**src/rtl/uart_cmd_parser_pkg.sv**
```systemverilog
// Shared types for the UART command path: parser, uart_sm and arithmetic units.
package uart_cmd_pkg;

    localparam int unsigned HDR_BYTES = 4;
    localparam int unsigned LEN_W     = 16;
    localparam int unsigned IDLE_W    = 24;

    typedef enum logic [1:0] {
        CMD_ADD = 2'd0,
        CMD_MUL = 2'd1,
        CMD_DIV = 2'd2
    } cmd_op_e;

    typedef enum logic [1:0] {
        ERR_NONE    = 2'd0,
        ERR_OPC     = 2'd1,
        ERR_LEN     = 2'd2,
        ERR_TIMEOUT = 2'd3
    } err_code_e;

    typedef enum logic [2:0] {
        ST_HDR0    = 3'd0,
        ST_HDR1    = 3'd1,
        ST_HDR2    = 3'd2,
        ST_HDR3    = 3'd3,
        ST_CHECK   = 3'd4,
        ST_CMD     = 3'd5,
        ST_PAYLOAD = 3'd6,
        ST_DRAIN   = 3'd7
    } parser_state_e;

endpackage

```
**src/rtl/uart_cmd_parser_if.sv**
```systemverilog
// Byte-in / descriptor+operand-out bus of the command parser.
// master = parser side, slave = UART receiver / downstream side.
interface uart_cmd_parser_if #(
    parameter int unsigned DW = 32
);
    logic [7:0]    rx_data_i;
    logic          rx_valid_i;
    logic          rx_ready_o;
    logic [1:0]    cmd_opcode_o;
    logic [15:0]   cmd_words_o;
    logic          cmd_valid_o;
    logic          cmd_ready_i;
    logic [DW-1:0] op_data_o;
    logic          op_last_o;
    logic          op_valid_o;
    logic          op_ready_i;
    logic          err_o;
    logic [1:0]    err_code_o;

    modport master (
        input  rx_data_i, rx_valid_i, cmd_ready_i, op_ready_i,
        output rx_ready_o, cmd_opcode_o, cmd_words_o, cmd_valid_o,
               op_data_o, op_last_o, op_valid_o, err_o, err_code_o
    );

    modport slave (
        output rx_data_i, rx_valid_i, cmd_ready_i, op_ready_i,
        input  rx_ready_o, cmd_opcode_o, cmd_words_o, cmd_valid_o,
               op_data_o, op_last_o, op_valid_o, err_o, err_code_o
    );
endinterface

```
**src/rtl/uart_cmd_parser_word_packer.sv**
```systemverilog
// uart_word_packer: collects bytes little-endian into a word, tags last,
// and holds the word until the consumer accepts it.
module uart_word_packer #(
    parameter int unsigned DW = 32
) (
    input  logic          clk_i,
    input  logic          rst_ni,
    input  logic          clr_i,
    input  logic [7:0]    in_data_i,
    input  logic          in_valid_i,
    input  logic          in_last_i,
    output logic          in_ready_o,
    output logic          load_o,
    output logic [DW-1:0] out_data_o,
    output logic          out_last_o,
    output logic          out_valid_o,
    input  logic          out_ready_i
);

    localparam int unsigned BYTES = DW / 8;
    localparam int unsigned CNT_W = (BYTES > 1) ? $clog2(BYTES) : 1;
    localparam logic [CNT_W-1:0] CNT_LAST = CNT_W'(BYTES - 1);

    logic [BYTES-1:0][7:0] acc_q;
    logic [BYTES-1:0][7:0] word_c;
    logic [CNT_W-1:0]      cnt_q;
    logic [DW-1:0]         out_data_q;
    logic                  out_valid_q;
    logic                  out_last_q;
    logic                  in_ready_c;
    logic                  fire_c;

    // A new byte may enter while no word is pending or the pending one leaves now.
    assign in_ready_c = ~out_valid_q | out_ready_i;
    assign fire_c     = in_valid_i & in_ready_c;

    // Full word as it would look if the incoming byte completed it.
    always_comb begin
        word_c = acc_q;
        for (int unsigned i = 0; i < BYTES; i++) begin
            if (CNT_W'(i) == cnt_q) begin
                word_c[i] = in_data_i;
            end
        end
    end

    // Byte accumulation and output word register.
    always_ff @(posedge clk_i or negedge rst_ni) begin
        if (!rst_ni) begin
            acc_q       <= '0;
            cnt_q       <= '0;
            out_data_q  <= '0;
            out_valid_q <= 1'b0;
            out_last_q  <= 1'b0;
        end else if (clr_i) begin
            cnt_q       <= '0;
            out_valid_q <= 1'b0;
            out_last_q  <= 1'b0;
        end else begin
            if (out_valid_q && out_ready_i) begin
                out_valid_q <= 1'b0;
            end
            if (fire_c) begin
                if (cnt_q == CNT_LAST) begin
                    out_data_q  <= word_c;
                    out_valid_q <= 1'b1;
                    out_last_q  <= in_last_i;
                    cnt_q       <= '0;
                end else begin
                    acc_q[cnt_q] <= in_data_i;
                    cnt_q        <= cnt_q + CNT_W'(1);
                end
            end
        end
    end

    assign in_ready_o  = in_ready_c;
    assign load_o      = fire_c & (cnt_q == CNT_LAST);
    assign out_data_o  = out_data_q;
    assign out_valid_o = out_valid_q;
    assign out_last_o  = out_last_q;

endmodule

```
**src/rtl/uart_cmd_parser.sv**
```systemverilog
// UART command framing stage: parses a 4-byte header, issues one descriptor,
// then streams the payload as little-endian operand words. Malformed packets
// are flagged on err_o/err_code_o and drained.
// Optional build macro: UART_CMD_PARSER_TIMEOUT_EN (idle abort, code 3).
module uart_cmd_parser
    import uart_cmd_pkg::*;
#(
    parameter int unsigned datawidth_p = 32,
    parameter int unsigned max_words_p = 255,
    parameter logic [7:0]  opc_add_p   = 8'h10,
    parameter logic [7:0]  opc_mul_p   = 8'h11,
    parameter logic [7:0]  opc_div_p   = 8'h12
) (
    input  logic               clk_i,
    input  logic               rst_ni,
    uart_cmd_parser_if.master  bus
);

    localparam int unsigned BYTES = datawidth_p / 8;

    parser_state_e     state_q;
    logic [7:0]        opc_q;
    logic [7:0]        len_lo_q;
    logic [LEN_W-1:0]  len_q;
    logic [LEN_W-1:0]  words_q;
    logic [LEN_W-1:0]  drain_q;
    logic [LEN_W-1:0]  word_idx_q;
    logic [1:0]        cmd_opcode_q;
    logic [LEN_W-1:0]  cmd_words_q;
    logic              cmd_valid_q;
    logic              err_q;
    logic [1:0]        err_code_q;
    logic              out_en_q;

    logic [LEN_W-1:0]  len_c;
    logic [LEN_W-1:0]  words_c;
    logic [LEN_W-1:0]  rem_c;
    logic              opc_ok_c;
    logic              bad_len_c;
    cmd_op_e           opc_map_c;
    logic              rx_ready_c;
    logic              rx_fire_c;
    logic              cmd_fire_c;
    logic              op_fire_c;
    logic              pay_more_c;
    logic              pk_in_valid_c;
    logic              pk_in_ready_c;
    logic              pk_last_c;
    logic              pk_load_c;
    logic              abort_c;
    logic [datawidth_p-1:0] op_data_c;
    logic              op_valid_c;
    logic              op_last_c;

    // Header validation evaluated on the length MSB byte so err_o lands in CHECK.
    always_comb begin
        len_c     = {bus.rx_data_i, len_lo_q};
        words_c   = LEN_W'((len_c - LEN_W'(HDR_BYTES)) / LEN_W'(BYTES));
        rem_c     = LEN_W'((len_c - LEN_W'(HDR_BYTES)) % LEN_W'(BYTES));
        opc_ok_c  = (opc_q == opc_add_p) || (opc_q == opc_mul_p) || (opc_q == opc_div_p);
        bad_len_c = (len_c < LEN_W'(HDR_BYTES)) || (rem_c != '0) ||
                    (32'(words_c) > 32'(max_words_p));
        opc_map_c = CMD_ADD;
        if (opc_q == opc_mul_p) begin
            opc_map_c = CMD_MUL;
        end else if (opc_q == opc_div_p) begin
            opc_map_c = CMD_DIV;
        end
    end

    // Byte acceptance: header/drain states always, payload only while words remain.
    assign pay_more_c    = (word_idx_q != cmd_words_q);
    assign rx_ready_c    = out_en_q &
                           ((state_q inside {ST_HDR0, ST_HDR1, ST_HDR2, ST_HDR3, ST_DRAIN}) |
                            ((state_q == ST_PAYLOAD) & pay_more_c & pk_in_ready_c));
    assign rx_fire_c     = bus.rx_valid_i & rx_ready_c;
    assign cmd_fire_c    = cmd_valid_q & bus.cmd_ready_i;
    assign op_fire_c     = op_valid_c & bus.op_ready_i;
    assign pk_in_valid_c = bus.rx_valid_i & (state_q == ST_PAYLOAD) & pay_more_c;
    assign pk_last_c     = (word_idx_q == cmd_words_q - LEN_W'(1));

`ifdef UART_CMD_PARSER_TIMEOUT_EN
    logic [IDLE_W-1:0] idle_q;
    logic              activity_c;

    assign activity_c = rx_fire_c | cmd_fire_c | op_fire_c;
    assign abort_c    = (state_q != ST_HDR0) & ~activity_c & (idle_q == '1);

    // Idle watchdog: counts stalled cycles inside a packet.
    always_ff @(posedge clk_i or negedge rst_ni) begin
        if (!rst_ni) begin
            idle_q <= '0;
        end else if ((state_q == ST_HDR0) || activity_c || abort_c) begin
            idle_q <= '0;
        end else begin
            idle_q <= idle_q + IDLE_W'(1);
        end
    end
`else
    assign abort_c = 1'b0;
`endif

    uart_word_packer #(
        .DW (datawidth_p)
    ) u_packer (
        .clk_i       (clk_i),
        .rst_ni      (rst_ni),
        .clr_i       (abort_c),
        .in_data_i   (bus.rx_data_i),
        .in_valid_i  (pk_in_valid_c),
        .in_last_i   (pk_last_c),
        .in_ready_o  (pk_in_ready_c),
        .load_o      (pk_load_c),
        .out_data_o  (op_data_c),
        .out_last_o  (op_last_c),
        .out_valid_o (op_valid_c),
        .out_ready_i (bus.op_ready_i)
    );

    // Parser FSM with registered descriptor and error outputs.
    always_ff @(posedge clk_i or negedge rst_ni) begin
        if (!rst_ni) begin
            state_q      <= ST_HDR0;
            opc_q        <= '0;
            len_lo_q     <= '0;
            len_q        <= '0;
            words_q      <= '0;
            drain_q      <= '0;
            word_idx_q   <= '0;
            cmd_opcode_q <= '0;
            cmd_words_q  <= '0;
            cmd_valid_q  <= 1'b0;
            err_q        <= 1'b0;
            err_code_q   <= '0;
            out_en_q     <= 1'b0;
        end else begin
            out_en_q <= 1'b1;
            err_q    <= 1'b0;
            if (abort_c) begin
                state_q     <= ST_HDR0;
                err_q       <= 1'b1;
                err_code_q  <= ERR_TIMEOUT;
                cmd_valid_q <= 1'b0;
                word_idx_q  <= '0;
            end else begin
                if (pk_load_c) begin
                    word_idx_q <= word_idx_q + LEN_W'(1);
                end
                case (state_q)
                    ST_HDR0: begin
                        if (rx_fire_c) begin
                            opc_q   <= bus.rx_data_i;
                            state_q <= ST_HDR1;
                        end
                    end
                    ST_HDR1: begin
                        if (rx_fire_c) begin
                            state_q <= ST_HDR2;
                        end
                    end
                    ST_HDR2: begin
                        if (rx_fire_c) begin
                            len_lo_q <= bus.rx_data_i;
                            state_q  <= ST_HDR3;
                        end
                    end
                    ST_HDR3: begin
                        if (rx_fire_c) begin
                            len_q   <= len_c;
                            words_q <= words_c;
                            state_q <= ST_CHECK;
                            if (!opc_ok_c) begin
                                err_q      <= 1'b1;
                                err_code_q <= ERR_OPC;
                            end else if (bad_len_c) begin
                                err_q      <= 1'b1;
                                err_code_q <= ERR_LEN;
                            end
                        end
                    end
                    ST_CHECK: begin
                        if (err_q) begin
                            if (len_q > LEN_W'(HDR_BYTES)) begin
                                drain_q <= len_q - LEN_W'(HDR_BYTES);
                                state_q <= ST_DRAIN;
                            end else begin
                                state_q <= ST_HDR0;
                            end
                        end else begin
                            cmd_opcode_q <= opc_map_c;
                            cmd_words_q  <= words_q;
                            cmd_valid_q  <= 1'b1;
                            word_idx_q   <= '0;
                            state_q      <= ST_CMD;
                        end
                    end
                    ST_CMD: begin
                        if (cmd_fire_c) begin
                            cmd_valid_q <= 1'b0;
                            state_q     <= (words_q != '0) ? ST_PAYLOAD : ST_HDR0;
                        end
                    end
                    ST_PAYLOAD: begin
                        if (op_fire_c && op_last_c) begin
                            state_q <= ST_HDR0;
                        end
                    end
                    ST_DRAIN: begin
                        if (rx_fire_c) begin
                            drain_q <= drain_q - LEN_W'(1);
                            if (drain_q == LEN_W'(1)) begin
                                state_q <= ST_HDR0;
                            end
                        end
                    end
                    default: begin
                        state_q <= ST_HDR0;
                    end
                endcase
            end
        end
    end

    assign bus.rx_ready_o   = rx_ready_c;
    assign bus.cmd_opcode_o = cmd_opcode_q;
    assign bus.cmd_words_o  = cmd_words_q;
    assign bus.cmd_valid_o  = cmd_valid_q;
    assign bus.op_data_o    = op_data_c;
    assign bus.op_last_o    = op_last_c;
    assign bus.op_valid_o   = op_valid_c;
    assign bus.err_o        = err_q;
    assign bus.err_code_o   = err_code_q;

endmodule

```
**src/flat_wrapper.sv**
```systemverilog
// flat-port wrapper written by rule: the top's interface ports become plain ports
module uart_cmd_parser_flat import uart_cmd_pkg::*;
#(
    parameter int unsigned datawidth_p = 32,
    parameter int unsigned max_words_p = 255,
    parameter logic [7:0]  opc_add_p   = 8'h10,
    parameter logic [7:0]  opc_mul_p   = 8'h11,
    parameter logic [7:0]  opc_div_p   = 8'h12
)
  (clk_i, rst_ni, bus_rx_data_i, bus_rx_valid_i, bus_cmd_ready_i, bus_op_ready_i, bus_rx_ready_o, bus_cmd_opcode_o, bus_cmd_words_o, bus_cmd_valid_o, bus_op_data_o, bus_op_last_o, bus_op_valid_o, bus_err_o, bus_err_code_o);
  uart_cmd_parser_if #(.DW((32))) bus_i ();
  input  logic clk_i;
  input  logic rst_ni;
  input wire logic [$bits(bus_i.rx_data_i)-1:0] bus_rx_data_i;
  input wire logic [$bits(bus_i.rx_valid_i)-1:0] bus_rx_valid_i;
  input wire logic [$bits(bus_i.cmd_ready_i)-1:0] bus_cmd_ready_i;
  input wire logic [$bits(bus_i.op_ready_i)-1:0] bus_op_ready_i;
  output wire logic [$bits(bus_i.rx_ready_o)-1:0] bus_rx_ready_o;
  output wire logic [$bits(bus_i.cmd_opcode_o)-1:0] bus_cmd_opcode_o;
  output wire logic [$bits(bus_i.cmd_words_o)-1:0] bus_cmd_words_o;
  output wire logic [$bits(bus_i.cmd_valid_o)-1:0] bus_cmd_valid_o;
  output wire logic [$bits(bus_i.op_data_o)-1:0] bus_op_data_o;
  output wire logic [$bits(bus_i.op_last_o)-1:0] bus_op_last_o;
  output wire logic [$bits(bus_i.op_valid_o)-1:0] bus_op_valid_o;
  output wire logic [$bits(bus_i.err_o)-1:0] bus_err_o;
  output wire logic [$bits(bus_i.err_code_o)-1:0] bus_err_code_o;
  assign bus_i.rx_data_i = bus_rx_data_i;
  assign bus_i.rx_valid_i = bus_rx_valid_i;
  assign bus_i.cmd_ready_i = bus_cmd_ready_i;
  assign bus_i.op_ready_i = bus_op_ready_i;
  assign bus_rx_ready_o = bus_i.rx_ready_o;
  assign bus_cmd_opcode_o = bus_i.cmd_opcode_o;
  assign bus_cmd_words_o = bus_i.cmd_words_o;
  assign bus_cmd_valid_o = bus_i.cmd_valid_o;
  assign bus_op_data_o = bus_i.op_data_o;
  assign bus_op_last_o = bus_i.op_last_o;
  assign bus_op_valid_o = bus_i.op_valid_o;
  assign bus_err_o = bus_i.err_o;
  assign bus_err_code_o = bus_i.err_code_o;
  uart_cmd_parser #(.datawidth_p(datawidth_p), .max_words_p(max_words_p), .opc_add_p(opc_add_p), .opc_mul_p(opc_mul_p), .opc_div_p(opc_div_p)) u_core (.clk_i(clk_i), .rst_ni(rst_ni), .bus(bus_i));
endmodule
```
**config.mk**
```make
export PLATFORM = ihp-sg13g2
export DESIGN_NAME = uart_cmd_parser_flat
export DESIGN_NICKNAME = d
export VERILOG_FILES = /design/src/rtl/uart_cmd_parser_pkg.sv /design/src/rtl/uart_cmd_parser_if.sv /design/src/rtl/uart_cmd_parser_word_packer.sv /design/src/rtl/uart_cmd_parser.sv /design/src/flat_wrapper.sv
export SDC_FILE = /design/constraint.sdc
export NUM_CORES = 1
export LEC_CHECK = 0
export BUFFER_PORTS_ARGS = -buffer_cell sg13g2_buf_2
export CAP_MARGIN = 10
export CORE_MARGIN = 17
export CORE_UTILIZATION = 50
export CTS_BUF_LIST = sg13g2_buf_4 sg13g2_buf_8 sg13g2_buf_16
export DETAILED_ROUTE_END_ITERATION = 6
export PLACE_DENSITY = 0.71
export REMOVE_ABC_BUFFERS = 1
export SYNTH_ARGS = -nofsm -noshare
export SYNTH_HDL_FRONTEND = slang
export SYNTH_SLANG_ARGS = --single-unit
```
**constraint.sdc**
```tcl
create_clock -name clk_i -period 1.94 [get_ports clk_i]
set_input_delay 0 -clock clk_i [delete_from_list [all_inputs] [get_ports clk_i]]
set_output_delay 0 -clock clk_i [all_outputs]
set_load 0.02 [all_outputs]
```
* Word-level counts from Yosys, hierarchy flattened
Cells that the tools add are included.
** Cells by class
- $add $sub $neg :: 6
- $lt $le $gt $ge :: 5
- Eq/ne operators :: 29
- Mux-type cells :: 41
- Bitwise gates (word level) :: 15
- Reduce and logical (&&, ||, !) cells :: 24
** Operators by type and width (count)
- 16-bit two-way mux :: 6
- 8-bit two-way mux :: 5
- 3-bit two-way mux :: 11
- 32-bit bitwise mux :: 1
- 16-bit case mux with 2 select lines :: 1
- 16-bit nonzero test :: 2
- 16-bit by 3-bit subtractor with 16-bit output (second input constant) :: 2
- 8-bit by 5-bit equality test with 1-bit output (second input constant) :: 3
- 3-bit case mux with 8 select lines :: 1
- 16-bit by 1-bit adder with 16-bit output (second input constant) :: 1
- 8-bit demux with 2-bit select :: 1
- 16-bit by 1-bit equality test with 1-bit output (second input constant) :: 1
- 16-bit equality test :: 1
- 16-bit by 3-bit > comparator with 1-bit output (second input constant) :: 1
- 16-bit by 3-bit < comparator with 1-bit output (second input constant) :: 1
- 16-bit by 14-bit inequality test with 1-bit output :: 1
- 2-bit by 1-bit inequality test with 1-bit output (second input constant) :: 8
- 16-bit by 1-bit subtractor with 16-bit output (second input constant) :: 1
- 14-bit by 1-bit subtractor with 15-bit output (second input constant) :: 1
- 14-bit by 8-bit > comparator with 1-bit output (second input constant) :: 1
- 3-bit equality test (second input constant) :: 4
- 2-bit AND reduction :: 6
- 1-bit AND :: 10
- 2-bit two-way mux :: 5
- 22 further kinds :: 45
** Storage, ports and cells
- Register bits :: 170
- Output and inout bits :: 57
- Word-level logic and storage cells :: 141

* Longest topological paths before layout
Gate-level depths: netlist (run 1).
- Depth in word-level cells :: 8
- Depth in mapped cells :: 10
- Gate-level depth less buffers :: 6

* Modules after synthesis
From an unflattened synthesis (run 1), not the netlist that was laid out.
** Unflattened totals
- Cell total of the unflattened synthesis :: 753
- Area, all modules :: 14748.9 um^2
** By module, submodules not included
- uart_cmd_parser :: instances 1, cells each 609, area an instance 10370.8 um^2
- uart_word_packer :: instances 1, cells each 144, area an instance 4378.1 um^2

* Worst setup path after synthesis (run 1)
No wires, ideal clock.
- Kind :: register -> register
- Start point :: register u_core.cmd_words_q[3], in the netlist u_core.bus.cmd_words_o[3]
- End point :: register u_core.u_packer.acc_q[11] (netlist bit)
- Arrival :: 1353 ps
- Setup slack :: 465 ps
- Cell stages (with the launch flop) :: 11
- Path buffers :: 4
- Period minus slack after synthesis :: 1475 ps
- Cell sequence :: dfrbpq_1 buf_2 xor2_1 or4_1 or4_1 buf_4 buf_4 nand2_1 or2_1 buf_4 mux2_1
** On the way
- Word-level cells in the longest chain between the ends :: 4
** Ends and longest elaborated chain
- start: declaration :: RTL line uart_cmd_parser.sv:29 : logic [LEN_W-1:0] cmd_words_q;
- start signal: assignment :: RTL line uart_cmd_parser.sv:191 : cmd_words_q <= words_q;
- 16-bit by 14-bit inequality test with 1-bit output :: RTL line uart_cmd_parser.sv:72 : assign pay_more_c = (word_idx_q != cmd_words_q);
- 1-bit AND :: RTL line uart_cmd_parser.sv:79 : assign pk_in_valid_c = bus.rx_valid_i & (state_q == ST_PAYLOAD) & pay_more_c;
- 1-bit AND :: RTL line uart_cmd_parser_word_packer.sv:35 : assign fire_c = in_valid_i & in_ready_c;
- 2-bit AND reduction (no line)
- end signal: indexed assignment :: RTL line uart_cmd_parser_word_packer.sv:70 : acc_q[cnt_q] <= in_data_i;
- end: declaration :: RTL line uart_cmd_parser_word_packer.sv:24 : logic [BYTES-1:0][7:0] acc_q;
Every way passes these cells.
A chain may end at the register's enable or synchronous reset.

* Final worst setup path (run 1)
- Start point :: register u_core.word_idx_q[0]
- End point :: register u_core.word_idx_q[15]
** On the way
- Word-level cells in the longest chain between the ends :: 7
- Elaborated cells on any way between the ends :: 8
- Those cells by class :: 1 x add/sub; 1 x eq/ne; 3 x mux; 3 x bitwise
** Ends and longest elaborated chain
- start: declaration :: RTL line uart_cmd_parser.sv:27 : logic [LEN_W-1:0] word_idx_q;
- start signal: assignment :: RTL line uart_cmd_parser.sv:147 : word_idx_q <= word_idx_q + LEN_W'(1);
- branches (longest 4 deep; another with 16-bit by 1-bit adder with 16-bit output)
- 16-bit two-way mux * :: RTL line uart_cmd_parser.sv:146 : if (pk_load_c) begin
- 16-bit two-way mux :: RTL line uart_cmd_parser.sv:182 : if (err_q) begin
- 16-bit two-way mux * :: RTL line uart_cmd_parser.sv:149 : case (state_q)
Every way passes the cells marked *.

==> impl_metrics.yaml, run 1 <==
outcome:
  outcome: "complete, but fails checks"
  violations: "fanout limit"
worst_setup_path:
  rr_endpoint: "u_core.word_idx_q[15]"
  cp_common_cell: "and4_2"
  critPathRequiredTime_ps: 2170
  crit_fanout: 7
  path_class: "reg2reg"
  worstPathCellList: "and4_2 -> and4_2 -> and3_1 -> nand4_1 -> buf_1 -> or3_1 -> a21oi_1"
  r2r_start: "u_core.word_idx_q[0]"
  cp-start-kind: "flop"
  r2r_setup_slack_ps: 200
  crit_arrival_ps: 1960
  max_stage_delay_ps: 280
  crit_slowest_cell: "nand4_1"
  rr_worst_depth: 7
  worstSetupEndpointType: "flop"
synthesis:
  synth_area_um2: 14610
  synth_comb_area_leader: "simple AND/OR/NAND/NOR gates"
  yosys_most_used_dff: "dfrbpq_1"
  synth_mux_area_frac: 0.1167
  ys_types: 39
  syn_area_per_cell_um2: 19.05
  ys_warn_count: 1
  synth_compound_area_frac: 0.08702
  ys_ff_latch: 162
  synth_seq_area_share: 0.5432
  synth_cells: 767
  synthSimpleGateAreaFrac: 0.1582
  synth_xor_area_frac: 0.04272
drt:
  drt_iter0_drc: 335
  final_antenna_net_count: 0
  wl_metal2_um: 14380
  drtPass1Iterations: 5
  metal4_length_um: 606
  viasPerCell: 6.639
  vias: 6035
  routed_wl_um: 26450
  wl_metal3_um: 11430
  wl_per_cell_um: 29.09
  drcViolationCount: 0
grt:
  grt_pass1_vias: 6317
  antenna_found_initial: 0
  grt_max_degree: 17
  grt_pass1_wl_um: 42290
  grt.total_usage: 0.08554
  grt.overflow.total: 0
layout:
  instances_no_fill: 909
  antenna_cells: 0
  post-route-cell-area_um2: 16890
  fillers: 1391
  nNetsFinal: 922
  syn2layout_area_growth_pct: 15.60
  layout-drive-gt1-share: 0.1529
clock_tree:
  cts_resized: 0
  clock_latency_ps: 360
  cts.sinks: 162
  cts_made_buffers: 49
  cts_root_buffer: "buf_8"
  clk_pin_slew_worst_paths_ps: 20
  cts_buffer_depth: 3
  cts.htree.levels: 5
  cts_tree: "done"
  cts_setup_buffers: 0
  holdBufCountCts: 11
sta:
  max_freq_ghz: 0.5762
  tns_ps: 0
  finalSetupViolations: 0
  rsz0062_at_grt: "false"
  min_period_ps: 1736
  layout_setup_ws_ps: 204.4
  period_share: 0.8946
  timing.final.hold_violations: 0
  tightest_slew_ps: 369.3
  fin_skew_ps: 5.280
  fanout_violations: 1
  slew_headroom: 0.8527
  slew_viol_final: 0
hold_path:
  hold_path_end: "u_core.words_q[12]"
  holdCritStartpoint: "bus_rx_data_i[5]"
  worstHoldPathCells: 5
  hold_class: "in2reg"
placement:
  place_area_um2: 15200
  dp_cells: 847
  dpl.hpwl_um: 19770
  place_ws_ps: 224.5
  routabilityCongestion: 0.5328
  io_buffers: 67
pwr:
  powerDensity_nw_per_um2: 789.5
  max-vdd-ir-drop_uv: 11050
  p_total_mw: 13.33
  leakage_nw: 844.6
floorplanning:
  die-area_um2: 42000
  rows: 44
  die_h_um: 204.9
  nWellTaps: 0
  start_util: 0.5156
  core_area_um2: 28340
  num_io_pins: 70
  die_x_um: 204.9
flow_run:
  cap_violations: 0
-- cell usage after synthesis, types with 2 or more instances --
cell type	count	area share
a21o_1	5	0.0043
a21oi_1	32	0.020
a21oi_2	2	0.0020
a221oi_1	3	0.0030
a22oi_1	11	0.0082
and2_1	8	0.0050
and3_1	8	0.0070
and4_1	2	0.0020
and4_2	2	0.0022
buf_1	33	0.016
buf_2	17	0.011
buf_4	5	0.0050
buf_8	4	0.0065
dfrbpq_1	162	0.54
inv_1	26	0.0097
mux2_1	94	0.12
nand2_1	54	0.027
nand2b_1	20	0.012
nand3_1	28	0.017
nand3b_1	6	0.0052
nand4_1	16	0.012
nor2_1	35	0.017
nor2b_1	16	0.0099
nor3_1	14	0.0087
nor3_2	2	0.0022
nor4_1	11	0.0082
nor4_2	2	0.0030
o21ai_1	80	0.050
or2_1	7	0.0043
or3_1	7	0.0061
or3_2	3	0.0030
or4_1	4	0.0040
xnor2_1	25	0.025
xor2_1	18	0.018
-- how the worst max path moves through the flow --
| stage | startpoint | depth (start not counted) | end | slack, ps |
|---|---|---|---|---|
| floorplan | u_core.bus.cmd_words_o[4] | 6 | u_core.word_idx_q[0] | -410 |
| global placement | u_core.bus.cmd_words_o[13] | 7 | u_core.u_packer.out_data_o[31] | 260 |
| detailed placement | u_core.bus.cmd_words_o[13] | 6 | u_core.u_packer.acc_q[3] | 220 |
| CTS | u_core.bus.cmd_words_o[13] | 6 | u_core.u_packer.acc_q[5] | 210 |
| global route | u_core.bus.cmd_words_o[13] | 9 | u_core.u_packer.out_data_o[25] | 80 |
| finish | u_core.word_idx_q[0] | 7 | u_core.word_idx_q[15] | 200 |
-- critical path: cells and delay by family, from the launching register on --
kind	cells	cell delay (ps)
buf+inv	1	200
flops	1	270
compound gates	1	80
simple gates	5	1060
-- placed cells by master (no fill, tap or decap), drive strengths merged --
master / count
dlygate4sd3: 11
buf: 188
nor4: 13
nand3: 28
nand4: 16
a22oi: 11
nor2b: 16
or2: 8
xor2: 18
inv: 28
and3: 8
dfrbpq: 162
tielo: 2
a221oi: 3
o21ai: 80
xnor2: 25
a21o: 5
and4: 4
nand2: 54
nor3: 16
nor2: 36
a21oi: 34
mux2: 94
tiehi: 1
or3: 10
nand3b: 6
and2: 8
or4: 4
nand2b: 20
-- per-layer routing --
| layer | up-vias | share of wire | GRT usage |
|---|---|---|---|
| Metal5 | - | 0.0012 | 0 |
| Metal4 | 3 | 0.023 | 0.001375 |
| Metal3 | 111 | 0.43 | 0.1322 |
| Metal2 | 2834 | 0.54 | 0.2182 |
| Metal1 | 3087 | - | - |
-- final cells by class --
type / instances / area (um^2) / share of cell area
clock inverters: 2 / 10.89 / 0.0006445
repair buffers: 150 / 1363 / 0.08067
tie cells: 3 / 21.77 / 0.001289
multi-input cells: 517 / 5913 / 0.3501
inverters: 26 / 141.5 / 0.008379
flip-flops and latches: 162 / 7936 / 0.4699
clock buffers: 49 / 1504 / 0.08905
-- power by group --
| group | switching [mW] | internal [mW] | total (mW) |
|---|---|---|---|
| Sequential | 0.767 | 6.31 | 7.08 |
| Combinational | 1.37 | 1.34 | 2.71 |
| Clock | 1.10 | 2.44 | 3.54 |
-- state kept, by name, indices dropped and copies added (netlist names) --
register / count
u_core.u_packer.out_valid_o: 1
u_core.len_lo_q: 8
u_core.bus.err_o: 1
u_core.opc_q: 8
u_core.words_q: 14
u_core.u_packer.out_last_o: 1
u_core.bus.err_code_o: 2
u_core.bus.cmd_words_o: 14
u_core.bus.cmd_valid_o: 1
u_core.out_en_q: 1
u_core.u_packer.cnt_q: 2
u_core.word_idx_q: 16
u_core.u_packer.acc_q: 24
u_core.bus.cmd_opcode_o: 2
u_core.len_q: 16
u_core.state_q: 3
u_core.drain_q: 16
u_core.u_packer.out_data_o: 32
-- cells by family after synthesis --
logic type             Yosys count
XOR/XNOR                        43
multiplexers                    94
AND/OR/NAND/NOR                247
other                            2
buffers and inverters           86
flip-flops                     162
AO/OA/AOI/OAI                  133
-- through the flow --
stage	hold slack, ps	utilization
final	18.39	0.5960
after CTS	0.8647	0.5960
after global routing	18.49	0.5960
after floorplan	95.57	-
after detailed placement	231.1	0.5362
after global placement	218.6	0.5362
No activity file was read; power rests on OpenSTA's default activity.
==> run 2, diff against run 1 <==
--- a/config.mk
+++ b/config.mk
@@ -11,6 +11,7 @@
 export CORE_UTILIZATION = 50
 export CTS_BUF_LIST = sg13g2_buf_4 sg13g2_buf_8 sg13g2_buf_16
 export DETAILED_ROUTE_END_ITERATION = 6
+export GPL_TIMING_DRIVEN = 0
 export PLACE_DENSITY = 0.71
 export REMOVE_ABC_BUFFERS = 1
 export SYNTH_ARGS = -nofsm -noshare
==> run 2 against run 1 <==
  * The flow still finishes with violations (fanout limit)
  * Die area stayed put
  * Sequential share of layout area is 0.10 points lower
  * Clock power hardly changed
  * Routed wire length is 5.3% higher
  * Flip-flop and latch count stayed put
  * Critical endpoint is now u_core.u_packer.out_data_o[24]
  * Largest power group unchanged
  * Highest routed layer is now Metal4
==> impl_metrics.yaml, run 2 (synthesis results as in run 1) <==
outcome:
  outcome: "complete, but fails checks"
  violations: "fanout limit"
sta:
  max_freq_ghz: 0.5316
  period_share: 0.9697
  tns_ps: 0
  min_period_ps: 1881
  slew_headroom: 0.8304
  tightest_slew_ps: 425.3
  hold_slack_ps: 40.23
  fanout_violations: 1
  slew_viol_final: 0
  finalSetupViolations: 0
  timing.final.hold_violations: 0
  fin_skew_ps: 12.45
clock_tree:
  cts.sinks: 162
  cts_root_buffer: "buf_8"
  cts_tree: "done"
  cts.htree.levels: 5
  cts_buffer_depth: 3
  cts_made_buffers: 49
  clk_pin_slew_worst_paths_ps: 30
  clock_latency_ps: 380
worst_setup_path:
  path_class: "reg2reg"
  crit_fanout: 8
  crit_arrival_ps: 2130
  cp-start-kind: "flop"
  critPathRequiredTime_ps: 2190
  worstSetupEndpointType: "flop"
drt:
  drtPass1Iterations: 4
  drcViolationCount: 0
  drt_iter0_drc: 338
  vias: 6174
  viasPerCell: 6.748
  routed_wl_um: 27860
  final_antenna_net_count: 0
  wl_per_cell_um: 30.45
layout:
  final_common_cell: "dfrbpq_1"
  instances_no_fill: 915
  syn2layout_area_growth_pct: 15.91
  layout-drive-gt1-share: 0.1541
  final_util: 0.5976
  antenna_cells: 0
  nNetsFinal: 928
  final_cell_mix: "160 x dfrbpq_1, 94 x mux2_1, 80 x o21ai_1"
  largest_reg_flops: 32
floorplanning:
  start_util: 0.5156
  rows: 44
  core_area_um2: 28340
  num_io_pins: 70
  nWellTaps: 0
  die_x_um: 204.9
  die-area_um2: 42000
  die_h_um: 204.9
placement:
  io_buffers: 67
  routabilityCongestion: 0.5369
  dpl.hpwl_um: 20380
  dp_cells: 849
grt:
  grt_pass1_wl_um: 43940
  grt.overflow.total: 0
  antenna_found_initial: 0
  grt_pass1_vias: 6311
  grt_max_degree: 17
  grt.total_usage: 0.09053
pwr:
  p_total_mw: 13.39
  leakage_nw: 838.6
  powerDensity_nw_per_um2: 790.5
  max-vdd-ir-drop_uv: 15480
flow_run:
  cap_violations: 0
hold_path:
  hold_class: "in2reg"
run 2: cell types whose count changed in the layout (fill, tap and decap cells not counted), sizes merged:
cell / change
dlygate4sd3: -1
buf: +7
run 2: path summary, 6_finish.rpt:
| check | slack [ps] | from | depth (start not counted) | endpoint |
|---|---|---|---|---|
| min in group asynchronous | 190 | rst_ni | 3 | u_core.drain_q[9] |
| max reg2reg | 60 | u_core.bus.cmd_words_o[10] | 10 | u_core.u_packer.out_data_o[24] |
| min | 40 | bus_rx_data_i[5] | 5 | u_core.words_q[12] |
| min reg2reg | 290 | u_core.u_packer.out_data_o[25] | 2 | u_core.u_packer.out_data_o[25] |
| max | 60 | u_core.bus.cmd_words_o[10] | 10 | u_core.u_packer.out_data_o[24] |
| max in group asynchronous | 1140 | rst_ni | 5 | u_core.u_packer.acc_q[5] |
run 2: power breakdown:
| part | switching, mW | internal [mW] | total (mW) |
|---|---|---|---|
| combinational | 1.41 | 1.35 | 2.76 |
| sequential | 0.759 | 6.32 | 7.07 |
| clock | 1.11 | 2.45 | 3.56 |
run 2: worst max-delay path: stages, from the launching register on:
cell and delay, ps:
dfrbpq_1 260, xnor2_1 140, nand4_1 200, or4_1 270, buf_2 140, nand3_1 70, buf_4 110, buf_4 130
buf_4 140, buf_4 140, mux2_1 180
run 2: layout make-up:
type | instances | area, um^2
clock buffers | 49 | 1504
multi-input cells | 517 | 5913
clock inverters | 2 | 10.89
inverters | 26 | 141.5
repair buffers | 156 | 1404
fillers | 1395 | 11410
flip-flops and latches | 162 | 7940
tie cells | 3 | 21.77
run 2: layer usage:
| layer | routed length [um] | vias to the layer above | global-route usage |
|---|---|---|---|
| Metal3 | 12010 | 132 | 0.1386 |
| Metal5 | 0 | - | 0 |
| Metal1 | - | 3094 | - |
| Metal2 | 15220 | 2948 | 0.2331 |
| Metal4 | 621 | 0 | 0.0008460 |
run 2: repair_timing:
action,in CTS,in global routing
resized for setup,11,4
pin swaps,4,2
setup buffers,3,3
hold buffers,10,0
endpoints found under the hold margin,29,0
setup endpoints to repair,21,21
run 2: through the flow:
stage | setup WS (ps) | instance area, um^2
CTS | 44.79 | 16900
global placement | -1098 | 14620
finish | 58.84 | 16940
global route | -22.96 | 16940
floorplan | -406.6 | 14010
detailed placement | -395.1 | 15160
==> run 3, diff against run 2 <==
--- a/config.mk
+++ b/config.mk
@@ -5,6 +5,7 @@
 export SDC_FILE = /design/constraint.sdc
 export NUM_CORES = 1
 export LEC_CHECK = 0
+export ABC_AREA = 1
 export BUFFER_PORTS_ARGS = -buffer_cell sg13g2_buf_2
 export CAP_MARGIN = 10
 export CORE_MARGIN = 17
==> run 3 against run 2 <==
  * The run ends with fanout limit, setup timing unresolved
  * Combinational power grew 10%
  * Clock skew down 6.7 ps
  * Critical path depth is 11 higher
  * Final area grew 12%
  * Die area down 1.3%
  * Fmax down 14%
  * Global-route usage increased by 1.9 points
  * Cell count up 42%
  * Total power fell by 9.9%
  * Setup slack got worse by 290 ps
  * Non-clock buffer count grew 207
  * Worst hold slack worse by 12 ps
  * Critical path type unchanged
  * Largest cell class unchanged
==> impl_metrics.yaml, run 3 <==
grt:
  grt.overflow.total: 0
  grt.total_usage: 0.1092
  antenna_found_initial: 0
  grt_pass1_wl_um: 52690
  grt_max_degree: 17
  grt_pass1_vias: 7891
synthesis:
  synth_area_leader_cell: "dfrbpq_1"
  synthTopCellsByArea: "dfrbpq_1 55%, nor2_1 7.6%, o21ai_1 6.4%"
  synth_top_area_share: 0.5521
  yosys_most_used_dff: "dfrbpq_1"
  synth_cells: 928
  synth_seq_area_share: 0.5521
  synth_common_cells: "162 x dfrbpq_1, 151 x nor2_1, 113 x inv_1"
  ys_warn_count: 1
  syn_area_per_cell_um2: 15.49
  ys_ff_latch: 162
  synth_area_um2: 14380
  synth.most_common_cell: "dfrbpq_1"
  ys_types: 32
floorplanning:
  nWellTaps: 0
  die_x_um: 203.6
  num_io_pins: 70
  die_h_um: 203.6
  start_util: 0.5116
  core_area_um2: 28100
  die-area_um2: 41440
  rows: 44
worst_setup_path:
  crit_slowest_cell: "dfrbpq_2"
  cp-start-kind: "flop"
  max_stage_delay_ps: 200
  crit_arrival_ps: 2410
  path_class: "reg2reg"
  crit_fanout: 2
  worstSetupEndpointType: "flop"
  worstPathCellList: "xnor2_1 -> buf_1 -> buf_1 -> buf_1 -> buf_1 -> buf_1 -> buf_1 -> buf_1 -> buf_1 -> buf_1 -> buf_1 -> buf_1 -> buf_1 -> buf_1 -> buf_1 -> a21oi_1 -> nor2_1 -> o21ai_1 -> a221oi_1 -> nand4_1 -> o21ai_1"
  critPathRequiredTime_ps: 2180
  cp_common_cell: "buf_1"
pwr:
  powerDensity_nw_per_um2: 635.9
  max-vdd-ir-drop_uv: 12310
  leakage_nw: 717.2
outcome:
  violations: "fanout limit, setup timing"
  outcome: "complete, but fails checks"
clock_tree:
  clock_latency_ps: 370
  cts_tree: "done"
  cts.htree.levels: 5
  clk_pin_slew_worst_paths_ps: 30
  cts.sinks: 162
  cts_root_buffer: "buf_8"
  cts_buffer_depth: 3
  cts_made_buffers: 49
sta:
  finalSetupViolations: 25
  tightest_slew_ps: 348.9
  period_share: 1.121
  slew_headroom: 0.8609
  slew_viol_final: 0
  layout_setup_ws_ps: -235.4
  max_freq_ghz: 0.4597
  fin_skew_ps: 5.794
  min_period_ps: 2175
  fanout_violations: 1
  tns_ps: -1985
  timing.final.hold_violations: 0
  rsz0062_at_grt: "true"
hold_path:
  hold_class: "in2reg"
drt:
  wl_metal2_um: 17040
  highest_layer: "Metal5"
  vias: 8044
  drcViolationCount: 0
  routed_wl_um: 34100
  wl_metal3_um: 14140
  viasPerCell: 6.188
  drtPass1Iterations: 4
  final_antenna_net_count: 0
  wl_per_cell_um: 26.23
  drt_iter0_drc: 482
  metal4_length_um: 2918
layout:
  antenna_cells: 0
  nNetsFinal: 1313
  instances_no_fill: 1300
  fillers: 1295
  syn2layout_area_growth_pct: 31.94
  final_cell_mix: "255 x buf_1, 132 x nor2_1, 130 x dfrbpq_1"
  largest_reg_flops: 32
  layout-drive-gt1-share: 0.2046
  final_common_cell: "buf_1"
  final_util: 0.6750
placement:
  dp_cells: 1039
  routabilityCongestion: 0.5133
  place_ws_ps: -479.4
  dpl.hpwl_um: 20370
  io_buffers: 67
flow_run:
  cap_violations: 0
## run 3: worst paths after layout
path | from | end | slack [ps] | cells after the start
max | u_core.word_idx_q[13] | u_core.u_packer.out_last_o | -240 | 21
min | bus_rx_valid_i | u_core.len_q[4] | 30 | 6
max reg2reg | u_core.word_idx_q[13] | u_core.u_packer.out_last_o | -240 | 21
min reg2reg | u_core.opc_q[2] | u_core.opc_q[2] | 280 | 2
max in group asynchronous | rst_ni | u_core.u_packer.acc_q[6] | 1150 | 5
min in group asynchronous | rst_ni | u_core.opc_q[6] | 310 | 4
## run 3: area by class of cell
cell class | instances | area (um^2) | area share
flip-flops and latches | 162 | 7994 | 0.4215
multi-input cells | 604 | 5686 | 0.2998
repair buffers | 363 | 3083 | 0.1625
clock buffers | 49 | 1504 | 0.07930
inverters | 117 | 667.7 | 0.03520
tie cells | 3 | 21.77 | 0.001148
clock inverters | 2 | 10.89 | 0.0005739
## run 3: repair_timing
item | 4_1_cts | 5_1_grt
pin swaps | 44 | 47
endpoints found under the hold margin | 37 | 0
setup endpoints to repair | 78 | 62
setup buffers | 196 | 47
gates resized for setup | 74 | 74
hold buffers | 10 | 0
## run 3: stage by stage
step	total power [mW]	area [um^2]	hold slack [ps]
final	12.06	18970	28.30
after detailed placement	7.529	15280	154.7
after global routing	12.55	18970	37.94
after floorplan	6.858	14050	73.82
after global placement	7.414	14660	151.1
after CTS	11.61	18500	74.73
## run 3: routing by layer
metal,vias up,global-route usage
Metal1,3913,-
Metal2,3730,0.2747
Metal3,397,0.1597
Metal4,4,0.01761
Metal5,-,0
## run 3: logic make-up (layout without fill, tap and decap cells)
group | count (synthesis) | in the layout | synth area share
other cells | 2 | 3 | 0.001010
compound gates | 216 | 216 | 0.1423
xor+xnor | 23 | 23 | 0.02322
mux | 10 | 10 | 0.01262
flops | 162 | 162 | 0.5521
simple gates | 355 | 355 | 0.2007
buf+inv | 160 | 531 | 0.06803
## run 3: critical path, delay by kind of cell, from the launching register on
kind	cells	cell delay [ps]
buffers and inverters	14	1080
and+or+nand+nor	2	230
xor gates and xnor gates	1	140
DFF	1	200
AOI/OAI and AO/OA	4	370
## run 3: where the power goes
group	internal, mW	total, mW	switching (mW)
Combinational	1.25	3.04	1.79
Clock	2.45	3.57	1.13
Sequential	5.19	5.45	0.262
Total	8.88	12.1	3.18
